<file path="src/rtl/bru_pkg.sv">
// Shared types and constants for the ID-stage branch resolve unit.
package bru_pkg;

    // Branch kind decoded in ID; encodings 5..7 are treated as NONE
    typedef enum logic [2:0] {
        NONE = 3'd0,
        BEQ  = 3'd1,
        BNE  = 3'd2,
        BLT  = 3'd3,
        BGE  = 3'd4
    } br_type_e;

    // Sequential instruction step in bytes
    localparam int PC_STEP   = 4;
    // Branch immediates count halfwords
    localparam int IMM_SHIFT = 1;

endpackage : bru_pkg

</file>
<file path="src/rtl/bht_counter_array.sv">
// Branch history table: an array of saturating up/down counters with one
// combinational read port (IF lookup) and one saturating write port (ID train).
// A same-cycle read of the entry being written returns the pre-update value.
module bht_counter_array #(
    parameter int ENTRIES = 64,
    parameter int CNT_W   = 2,
    localparam int IDX_W  = $clog2(ENTRIES)
) (
    input  logic             clk,
    input  logic             rst,
    input  logic [IDX_W-1:0] rd_idx,
    output logic [CNT_W-1:0] rd_cnt,
    input  logic             wr_en,
    input  logic [IDX_W-1:0] wr_idx,
    input  logic             wr_inc
);

    // Weakly not-taken: MSB clear, all lower bits set
    localparam logic [CNT_W-1:0] CNT_INIT = CNT_W'((1 << (CNT_W - 1)) - 1);
    localparam logic [CNT_W-1:0] CNT_ONE  = CNT_W'(1);
    localparam logic [CNT_W-1:0] CNT_MAX  = '1;
    localparam logic [CNT_W-1:0] CNT_MIN  = '0;

    logic [CNT_W-1:0] cnt_q [ENTRIES];
    logic [CNT_W-1:0] wr_cur;

    assign rd_cnt = cnt_q[rd_idx];
    assign wr_cur = cnt_q[wr_idx];

    // Reset every entry to weakly not-taken; otherwise nudge the trained entry toward the outcome
    always_ff @(posedge clk or posedge rst) begin
        if (rst) begin
            for (int i = 0; i < ENTRIES; i++) begin
                cnt_q[i] <= CNT_INIT;
            end
        end else if (wr_en) begin
            if (wr_inc) begin
                if (wr_cur != CNT_MAX) cnt_q[wr_idx] <= wr_cur + CNT_ONE;
            end else begin
                if (wr_cur != CNT_MIN) cnt_q[wr_idx] <= wr_cur - CNT_ONE;
            end
        end
    end

endmodule : bht_counter_array

</file>
<file path="src/rtl/branch_resolve_unit.sv">
// ID-stage branch resolver with a 2-bit-counter dynamic predictor.
// IF reads a prediction for if_pc_i; ID evaluates the branch, flushes IF/ID and
// redirects the PC when the carried prediction was wrong, and trains the BHT.
// Optional build macro: BRU_STATS_EN adds saturating resolved-branch and
// mispredict counters with their two output ports.
module branch_resolve_unit
    import bru_pkg::*;
#(
    parameter int XLEN        = 32,
    parameter int BHT_ENTRIES = 64,
    parameter int CNT_W       = 2
) (
    input  logic            clk_i,
    input  logic            rst_i,
    input  logic [XLEN-1:0] if_pc_i,
    output logic            if_pred_taken_o,
    input  logic            id_valid_i,
    input  logic            id_stall_i,
    input  logic [2:0]      id_br_type_i,
    input  logic [XLEN-1:0] id_pc_i,
    input  logic [XLEN-1:0] id_imm_i,
    input  logic            id_pred_taken_i,
    input  logic [XLEN-1:0] rs_data_i,
    input  logic [XLEN-1:0] rt_data_i,
    output logic            flush_o,
    output logic [XLEN-1:0] redirect_pc_o
`ifdef BRU_STATS_EN
    ,
    output logic [31:0]     branch_cnt_o,
    output logic [31:0]     mispred_cnt_o
`endif
);

    localparam int IDX_W = $clog2(BHT_ENTRIES);

    // Qualification: an ID instruction is consumed only when id_valid_i=1 and
    // id_stall_i=0 in the same cycle. A stalled branch is re-presented unchanged,
    // so it resolves, flushes and trains exactly once, in its release cycle.
    logic            is_branch;
    logic            taken;
    logic            resolve;
    logic [XLEN-1:0] target;
    logic [XLEN-1:0] fall_through;
    logic [IDX_W-1:0] if_idx;
    logic [IDX_W-1:0] id_idx;
    logic [CNT_W-1:0] if_cnt;

    // PC bits outside the index field do not affect the predictor
    logic unused_if_pc;
    assign unused_if_pc = ^{if_pc_i[XLEN-1:IDX_W+2], if_pc_i[1:0]};

    // Decode the branch kind and evaluate its condition; unknown encodings are not branches
    always_comb begin
        is_branch = 1'b0;
        taken     = 1'b0;
        case (id_br_type_i)
            BEQ: begin
                is_branch = 1'b1;
                taken     = (rs_data_i == rt_data_i);
            end
            BNE: begin
                is_branch = 1'b1;
                taken     = (rs_data_i != rt_data_i);
            end
            BLT: begin
                is_branch = 1'b1;
                taken     = ($signed(rs_data_i) < $signed(rt_data_i));
            end
            BGE: begin
                is_branch = 1'b1;
                taken     = !($signed(rs_data_i) < $signed(rt_data_i));
            end
            default: begin
                is_branch = 1'b0;
                taken     = 1'b0;
            end
        endcase
    end

    // Reset masks resolution so flush/redirect drop the instant rst_i rises
    assign resolve = ~rst_i & id_valid_i & ~id_stall_i & is_branch;

    assign target       = id_pc_i + (id_imm_i << IMM_SHIFT);
    assign fall_through = id_pc_i + XLEN'(PC_STEP);

    assign flush_o       = resolve & (taken != id_pred_taken_i);
    assign redirect_pc_o = flush_o ? (taken ? target : fall_through) : '0;

    assign if_idx = if_pc_i[IDX_W+1:2];
    assign id_idx = id_pc_i[IDX_W+1:2];

    bht_counter_array #(
        .ENTRIES (BHT_ENTRIES),
        .CNT_W   (CNT_W)
    ) u_bht (
        .clk    (clk_i),
        .rst    (rst_i),
        .rd_idx (if_idx),
        .rd_cnt (if_cnt),
        .wr_en  (resolve),
        .wr_idx (id_idx),
        .wr_inc (taken)
    );

    assign if_pred_taken_o = if_cnt[CNT_W-1];

`ifdef BRU_STATS_EN
    logic [31:0] branch_cnt_q;
    logic [31:0] mispred_cnt_q;

    // Count resolved branches and mispredicts, holding at all-ones
    always_ff @(posedge clk_i or posedge rst_i) begin
        if (rst_i) begin
            branch_cnt_q  <= '0;
            mispred_cnt_q <= '0;
        end else begin
            if (resolve && (branch_cnt_q != 32'hFFFF_FFFF)) begin
                branch_cnt_q <= branch_cnt_q + 32'd1;
            end
            if (flush_o && (mispred_cnt_q != 32'hFFFF_FFFF)) begin
                mispred_cnt_q <= mispred_cnt_q + 32'd1;
            end
        end
    end

    assign branch_cnt_o  = branch_cnt_q;
    assign mispred_cnt_o = mispred_cnt_q;
`endif

endmodule : branch_resolve_unit

</file>
<file path="config.mk">
export PLATFORM = asap7
export DESIGN_NAME = branch_resolve_unit
export DESIGN_NICKNAME = d
export VERILOG_FILES = /design/src/rtl/bru_pkg.sv /design/src/rtl/bht_counter_array.sv /design/src/rtl/branch_resolve_unit.sv
export SDC_FILE = /design/constraint.sdc
export NUM_CORES = 1
export LEC_CHECK = 0
export ABC_AREA = 1
export BUFFER_PORTS_ARGS = -buffer_cell BUFx4_ASAP7_75t_R
export CAP_MARGIN = 0
export CORE_MARGIN = 1
export CORE_UTILIZATION = 52
export CORNER = BC
export CTS_CLUSTER_DIAMETER = 15
export DETAILED_ROUTE_END_ITERATION = 10
export PLACE_DENSITY = 0.73
export SLEW_MARGIN = 20
export SYNTH_ARGS = -nofsm -noshare
export SYNTH_HDL_FRONTEND = slang
export SYNTH_HIERARCHICAL = 1
export SYNTH_MINIMUM_KEEP_SIZE = 0
export SYNTH_SLANG_ARGS = --single-unit
export TNS_END_PERCENT = 20
</file>
<file path="constraint.sdc">
# times in ps, capacitances in fF
create_clock -name clk_i -period 685 [get_ports clk_i]
set_input_delay 137 -clock clk_i [delete_from_list [all_inputs] [get_ports clk_i]]
set_output_delay 137 -clock clk_i [all_outputs]
set_load 1 [all_outputs]
</file>
# == Word level (Yosys, flattened, before mapping) ==
# Index checks and enable logic that the tools add are counted.
# op_classes
order_cmp,4
reduce_logical,6
mux,17
n_bitwise,8
n_eq_ne,9
n_addsub,4
# ops
cell,count
2-to-1 mux 128 bit,3
bitwise mux 128 bit,2
2-to-1 mux 32 bit,2
"adder 32 x 3 -> 32 bit, second input constant",1
adder 32 bit,1
equality test 32 bit,1
< comparator 32 bit,1
inequality test 32 bit,1
binary-select mux 2 bit (select 6 bit),2
"greater-or-equal comparator 7 bit, second input constant",2
inverter 6 -> 7 bit,2
demux 2 bit (select 6 bit),1
2-to-1 mux 2 bit,5
"< comparator 7 x 1 -> 1 bit, second input constant",1
"equality test 3 x 2 -> 1 bit, second input constant",2
bitwise AND 1 bit,4
case mux 1 bit (4 select lines),1
nonzero test 2 bit,2
OR reduction 4 bit,1
"equality test 3 x 1 -> 1 bit, second input constant",1
"equality test 3 bit, second input constant",1
AND reduction 3 bit,1
"adder 2 x 1 -> 2 bit, second input constant",1
"inequality test 2 x 1 -> 1 bit, second input constant",1
other kinds (7),8
# word_totals
wordCells,112
inputBits,168
reg_bits,128
output_inout_bits,34

# == Longest topological paths before layout ==
# Gate-level depths: netlist of the first run.
# depth
depth_word,8
ltp_mapped,20

# == Cells and area by module ==
# Netlist of the first run, hierarchy kept.
# modules_own_cells
module,area_per_inst_um2,seq_area_each_um2,cells_per_inst,instances
bht_counter_array,173.750,48.522,1399,1
branch_resolve_unit,83.296,0.000,830,1

# == Worst setup path before layout of the first run ==
# Ideal clock, no wire load.
# synth_timing
kind,input to output
startpoint,input port id_pc_i[2]
endpoint,output port redirect_pc_o[28]
path_slack_ps,211.7
stages,13
arrival_ps,336.3
cell_sequence,BUFx3 -> NAND2x2 -> NOR3x1 -> NAND3x2 -> NOR3x1 -> NAND2x1 -> NOR2x1 -> NAND2x2 -> NOR2x1 -> XNOR2x1 -> NAND2x1 -> OAI21x1 -> NOR2x1
# synth_via
elab_chain_len,3
# synth_lines
element,line,source
"start, declared",branch_resolve_unit.sv:20,"input logic [XLEN-1:0] id_pc_i,"
adder 32 x 3 -> 32 bit / adder 32 bit (equally long branches),"branch_resolve_unit.sv:84, branch_resolve_unit.sv:83",
2-to-1 mux 32 bit * (2 in series),branch_resolve_unit.sv:87,assign redirect_pc_o = flush_o ? (taken ? target : fall_through) : '0;
"end, declared",branch_resolve_unit.sv:26,output logic [XLEN-1:0] redirect_pc_o
# Every way passes the cells marked *; elsewhere a longest branch is shown, timed or not.

# == Worst setup path in the final report of the first run ==
# layout_timing
startpoint,input port rt_data_i[28]
endpoint,output port redirect_pc_o[6]
# layout_via
elab_chain_len,6
# layout_lines
element,line,source
"start, declared",branch_resolve_unit.sv:24,"input logic [XLEN-1:0] rt_data_i,"
< comparator 32 bit,"branch_resolve_unit.sv:67, branch_resolve_unit.sv:71",
zero test 1 bit,branch_resolve_unit.sv:71,taken = !($signed(rs_data_i) < $signed(rt_data_i));
case mux 1 bit (4 select lines) *,branch_resolve_unit.sv:56,case (id_br_type_i)
inequality test 1 bit,branch_resolve_unit.sv:86,assign flush_o = resolve & (taken != id_pred_taken_i);
bitwise AND 1 bit,branch_resolve_unit.sv:86,
2-to-1 mux 32 bit *,branch_resolve_unit.sv:87,
# Marks and branches as above.

==> results of run 1 <==
## worst register-to-register path, stage delays in order (launching register included)
cell and delay, ps:
DFFASRHQNx1 50, NAND2x1 18, NAND3x1 10, NAND2x1 15, OAI21x1 11, NAND2x1 20, NOR2x2 15, NAND2x2 19
FAx1 56, BUFx24 36, NAND3x1 74, NAND2x1 9
## power by group through the flow
stage,logic (µW),clock network (µW),registers [µW]
final,411,394,176
after floorplan,345,0,179
after detailed placement,410,0,179
after global routing,428,404,177
after CTS,411,394,177
after global placement,408,0,179
## routing by layer
layer | vias to the layer above | track usage (%) | wire [µm]
M7 | - | 0 | 0
M6 | 0 | 0 | 0
M5 | 4 | 2.445 | 202
M4 | 145 | 2.214 | 462
M3 | 957 | 24.37 | 2690
M2 | 9595 | 25.41 | 1879
M1 | 6900 | - | -
## per-stage QoR
| stage | hold WS [ps] | instances |
|---|---|---|
| after global routing | 49.08 | 2516 |
| after global placement | 46.37 | 2488 |
| after floorplan | 44.73 | 2253 |
| after detailed placement | 46.38 | 2488 |
| final | 46.87 | 2516 |
| after CTS | 46.96 | 2516 |
## area by class of cell
cell class	count	share of cell area, %
clock buffers	28	2.424
inverters	350	5.708
multi-input cells	1528	62.64
flip-flops and latches	128	17.89
well taps	160	1.720
tie cells	128	2.064
repair buffers	194	7.556
## worst paths after layout
kind	start	endpoint	slack [ps]	cells past startpoint
max	rt_data_i[28]	redirect_pc_o[6]	112	14
max reg2reg	u_bht/cnt_q[63]	u_bht/cnt_q[91]	342	11
max in group asynchronous	rst_i	u_bht/cnt_q[94]	409	3
min	u_bht/cnt_q[84]	u_bht/cnt_q[84]	47	3
min reg2reg	u_bht/cnt_q[84]	u_bht/cnt_q[84]	47	3
min in group asynchronous	rst_i	u_bht/cnt_q[41]	111	2
==> out/results.ini, run 1 <==
[sta]
totalNegativeSetupSlack_ps = 0
hold_violations = 0
relSlewSlack_pct = 35.90
setup_viol = 0
worst_pin_slew_ps = 205.1
rsz0062_at_grt = no
layout_min_cycle_time_ps = 572.6
timing.fmax_mhz = 1747
fin_skew_ps = 10.52
finalCritPeriodShare_pct = 83.59
fin_ws_ps = 112.4
drv_slew = 0

[layout]
regArea_um2 = 48.52
largest_reg_flops = 128
post-route-util_pct = 57.71
fin_nets = 2517
multi_input_area_um2 = 169.9
drive_gt1_share_pct = 23.22
synthToLayoutAreaGrowth_pct = 9.737
stdcell_area_um2 = 271.3
top_regs = u_bht/cnt_q: 128 flops
final_cell_mix = NAND2x1 (374), INVx1 (343), OAI21x1 (237)
regMostFlops = u_bht/cnt_q
fillers = 2530
n_antenna_cell = 0
final_common_cell = NAND2x1

[pwr]
p_seq_share_pct = 18.0
p_clk_share_pct = 40.2
p_total_uw = 981.5
p_per_area_nw_per_um2 = 3618
ir_worst_vdd_uv = 2481
p_leak_uw = 0.1629
switching_share_pct = 39.56
p_comb_share_pct = 41.9
internal_power_uw = 593.1
net-switching-power_uw = 388.3

[run]
max_cap_violations = 0

[detailed_routing]
first_pass_iters = 4
routedWlPerCell_um = 2.080
drtIter0Drc = 216
viasPerCell = 6.996
finalWirelength_um = 5234
drtAntennaViolNets = 0
vias = 17601
drc = 0

[clock_network]
cts.htree.levels = 4
numCtsBuffers = 17
cts_buffer_depth = 2
cts_root_buffer = BUFx8
cts_hold_buf = 0
clk_pin_slew_worst_paths_ps = 9
post_cts_resized = 0
cts_tree = done
cts_sinks = 128
cts_setup_buffers = 0
clock_latency_ps = 64

[synthesis]
synth_cells = 2126
synthesis.area_um2 = 247.2
avgSynthCellArea_um2 = 0.1163
yosysWarnings = 33

[die]
core_um2 = 470.1
initial_utilization_pct = 52.59
die-area_um2 = 566.6
fp.dieW_um = 23.80
fp.dieH_um = 23.80
rows = 80
pin_count = 202

[placement]
portBuffers = 174
dp_slack_ps = 116.0
placed_area_um2 = 264.7
place_hpwl_um = 3876
gp_congestion = 0.5759

[critical_path]
cp_top_family = simple AND/OR/NAND/NOR gates
end_kind = primary output
crit_slowest_cell = OAI21x1
cp_max_fo = 27
arrival_ps = 436
critPathBufInv = 3
crit_chain = BUFx4 -> XOR2x2 -> NOR2x1 -> NAND2x2 -> NOR2x2 -> NAND2x2 -> AOI21x1 -> OAI21x1 -> OR2x2 -> AOI21x1 -> OAI21x1 -> BUFx6f -> NOR2x2 -> BUFx4
critPathRequiredTime_ps = 548
timing_worst_setup_path_type = in2out
slowest_delay_ps = 38
start_kind = input port

[global_routing]
grt_pass1_vias = 16641
grt_overflow_total = 0
grt_start_max_net_pins = 80
grt_pass1_wl_um = 8262
grt.total_usage_pct = 11.25

[status]
status = finished clean

[min_path]
hp-class = reg2reg

Note: power is estimated with default switching activity, not from simulation.
==> run 2: changes to the inputs <==
- clock period: 685 -> 570 ps (I/O delays scaled with it)
==> run 2 against run 1 <==
Sequential power grew 20%. Critical path depth grew 1. Cell count grew 0.56%. Critical endpoint is now redirect_pc_o[15].
==> out/results.ini, run 2 (synthesized netlist as in run 1, its figures left out) <==
[layout]
largest_reg_flops = 128
synthToLayoutAreaGrowth_pct = 10.40
drive_gt1_share_pct = 23.67
regMostFlops = u_bht/cnt_q
fin_nets = 2527
n_antenna_cell = 0
stdcell_area_um2 = 272.9
fillers = 2546
post-route-util_pct = 58.06
final_cell_mix = NAND2x1 (374), INVx1 (343), OAI21x1 (237)
top_regs = u_bht/cnt_q: 128 flops
final_common_cell = NAND2x1

[global_routing]
grt_pass1_wl_um = 8331
grt.busiest_layer = M2
grtUsagem4_pct = 2.028
grt_pass1_vias = 16593
grtUsagem3_pct = 24.50
grt.total_usage_pct = 11.36
use_m2_pct = 26.18
grt_overflow_total = 0
grt_start_max_net_pins = 69

[clock_network]
numCtsBuffers = 17
clk_pin_slew_worst_paths_ps = 10
cts_setup_buffers = 0
cts_tree = done
cts_hold_buf = 0
cts_sinks = 128
clock_latency_ps = 63
cts_root_buffer = BUFx8
cts_buffer_depth = 2
post_cts_resized = 0
cts.htree.levels = 4

[die]
pin_count = 202
fp.dieW_um = 23.80
core_um2 = 470.1
die-area_um2 = 566.6
initial_utilization_pct = 52.59
fp.dieH_um = 23.80
rows = 80

[placement]
placed_area_um2 = 265.9
place_hpwl_um = 3982
gp_congestion = 0.5666
portBuffers = 174

[detailed_routing]
drc = 0
routedWlPerCell_um = 2.102
vias = 17661
finalWirelength_um = 5319
drtAntennaViolNets = 0
wl_m2_um = 1912
route.m4.wl_um = 493
wl_m3_um = 2731
first_pass_iters = 4
drtIter0Drc = 182
viasPerCell = 6.981

[critical_path]
arrival_ps = 389
crit_slowest_cell = OAI21x1
r2r_cells = 13
slowest_delay_ps = 47
rrSetupSlack_ps = 251
cp_max_fo = 9
crit_path_start = rt_data_i[30]
end_kind = primary output
start_kind = input port
critPathRequiredTime_ps = 456
crit_top_cell = NOR2x1
critPathBufInv = 4
timing_worst_setup_path_type = in2out
reg2reg_from = u_bht/cnt_q[63]
r2r_end = u_bht/cnt_q[53]
cp_top_family = compound AO/OA/AOI/OAI gates
crit_chain = BUFx4 -> XNOR2x2 -> NAND2x1 -> NOR2x1 -> NOR2x1 -> INVx2 -> NOR2x1 -> OAI21x1 -> OAI21x1 -> OR2x2 -> AOI21x1 -> OAI21x1 -> BUFx3 -> NOR2x1 -> BUFx4
crit_cells = 15
critPathCapture = redirect_pc_o[15]

[sta]
hold_ws_ps = 46.19
finalCritPeriodShare_pct = 88.18
relSlewSlack_pct = 46.00
drv_slew = 0
timing.fmax_mhz = 1990
hold_violations = 0
worst_pin_slew_ps = 172.8
fin_skew_ps = 8.867
setup_viol = 0
rsz0062_at_grt = no
totalNegativeSetupSlack_ps = 0
layout_min_cycle_time_ps = 502.6

[run]
max_cap_violations = 0

[pwr]
switching_share_pct = 41.04
p_seq_share_pct = 17.6
p_leak_uw = 0.1649
p_comb_share_pct = 41.3
net-switching-power_uw = 493.1
p_clk_share_pct = 41.1
ir_worst_vdd_uv = 3648
p_per_area_nw_per_um2 = 4402
internal_power_uw = 708.2

[min_path]
hp-class = reg2reg

[status]
status = finished clean

-- run 2: changes by cell type in the layout (fill, tap and decap cells not counted), sizes merged --
cell | before | now
BUF | 222 | 226
INV | 350 | 360
-- run 2: power groups by stage --
| stage | sequential [µW] | clock, µW | combinational [µW] |
|---|---|---|---|
| 2_1_floorplan | 215 | 0 | 415 |
| 3_3_place_gp | 216 | 0 | 492 |
| 3_5_place_dp | 216 | 0 | 495 |
| 4_1_cts | 212 | 495 | 496 |
| 5_1_grt | 212 | 507 | 516 |
| 6_report | 212 | 494 | 496 |
-- run 2: per-stage QoR --
stage | total power (µW) | std cells | setup slack, ps
after floorplan | 630.0 | 2253 | 50.53
after global placement | 707.5 | 2498 | 68.09
after detailed placement | 710.9 | 2498 | 66.24
after CTS | 1203 | 2530 | 66.25
after global routing | 1235 | 2530 | 54.47
final | 1201 | 2530 | 67.38
-- run 2: cell type report --
| type | instances | area (µm²) | area share, % |
|---|---|---|---|
| clock buffer | 22 | 6.094 | 2.233 |
| clock inverter | 10 | 0.9040 | 0.3312 |
| inverter | 350 | 15.48 | 5.673 |
| multi-input combinational | 1528 | 169.9 | 62.26 |
| sequential | 128 | 48.52 | 17.78 |
| tap | 160 | 4.666 | 1.709 |
| tie | 128 | 5.599 | 2.051 |
| timing repair buffer | 204 | 21.72 | 7.959 |
-- run 2: worst min-delay path by stage --
| stage | cells after the start | startpoint | endpoint |
|---|---|---|---|
| 2_1_floorplan | 3 | u_bht/cnt_q[50] | u_bht/cnt_q[50] |
| 3_3_place_gp | 3 | u_bht/cnt_q[50] | u_bht/cnt_q[50] |
| 3_5_place_dp | 3 | u_bht/cnt_q[50] | u_bht/cnt_q[50] |
| 4_1_cts | 3 | u_bht/cnt_q[50] | u_bht/cnt_q[50] |
| 5_1_grt | 3 | u_bht/cnt_q[50] | u_bht/cnt_q[50] |
| 6_report | 3 | u_bht/cnt_q[50] | u_bht/cnt_q[50] |
-- run 2: layer usage --
layer  part of all wire, %  vias to the layer above
M7                       0                        -
M6                       0                        0
M5                     3.4                        4
M4                     9.3                      153
M3                      51                      964
M2                      36                     9616
M1                       -                     6924
-- run 2: worst register-to-register path, delay by kind of cell (launching register included) --
| family | cells | stage delay, ps |
|---|---|---|
| AO/OA/AOI/OAI | 1 | 11 |
| buffers and inverters | 1 | 26 |
| flip-flops | 1 | 49 |
| AND/OR/NAND/NOR | 11 | 225 |
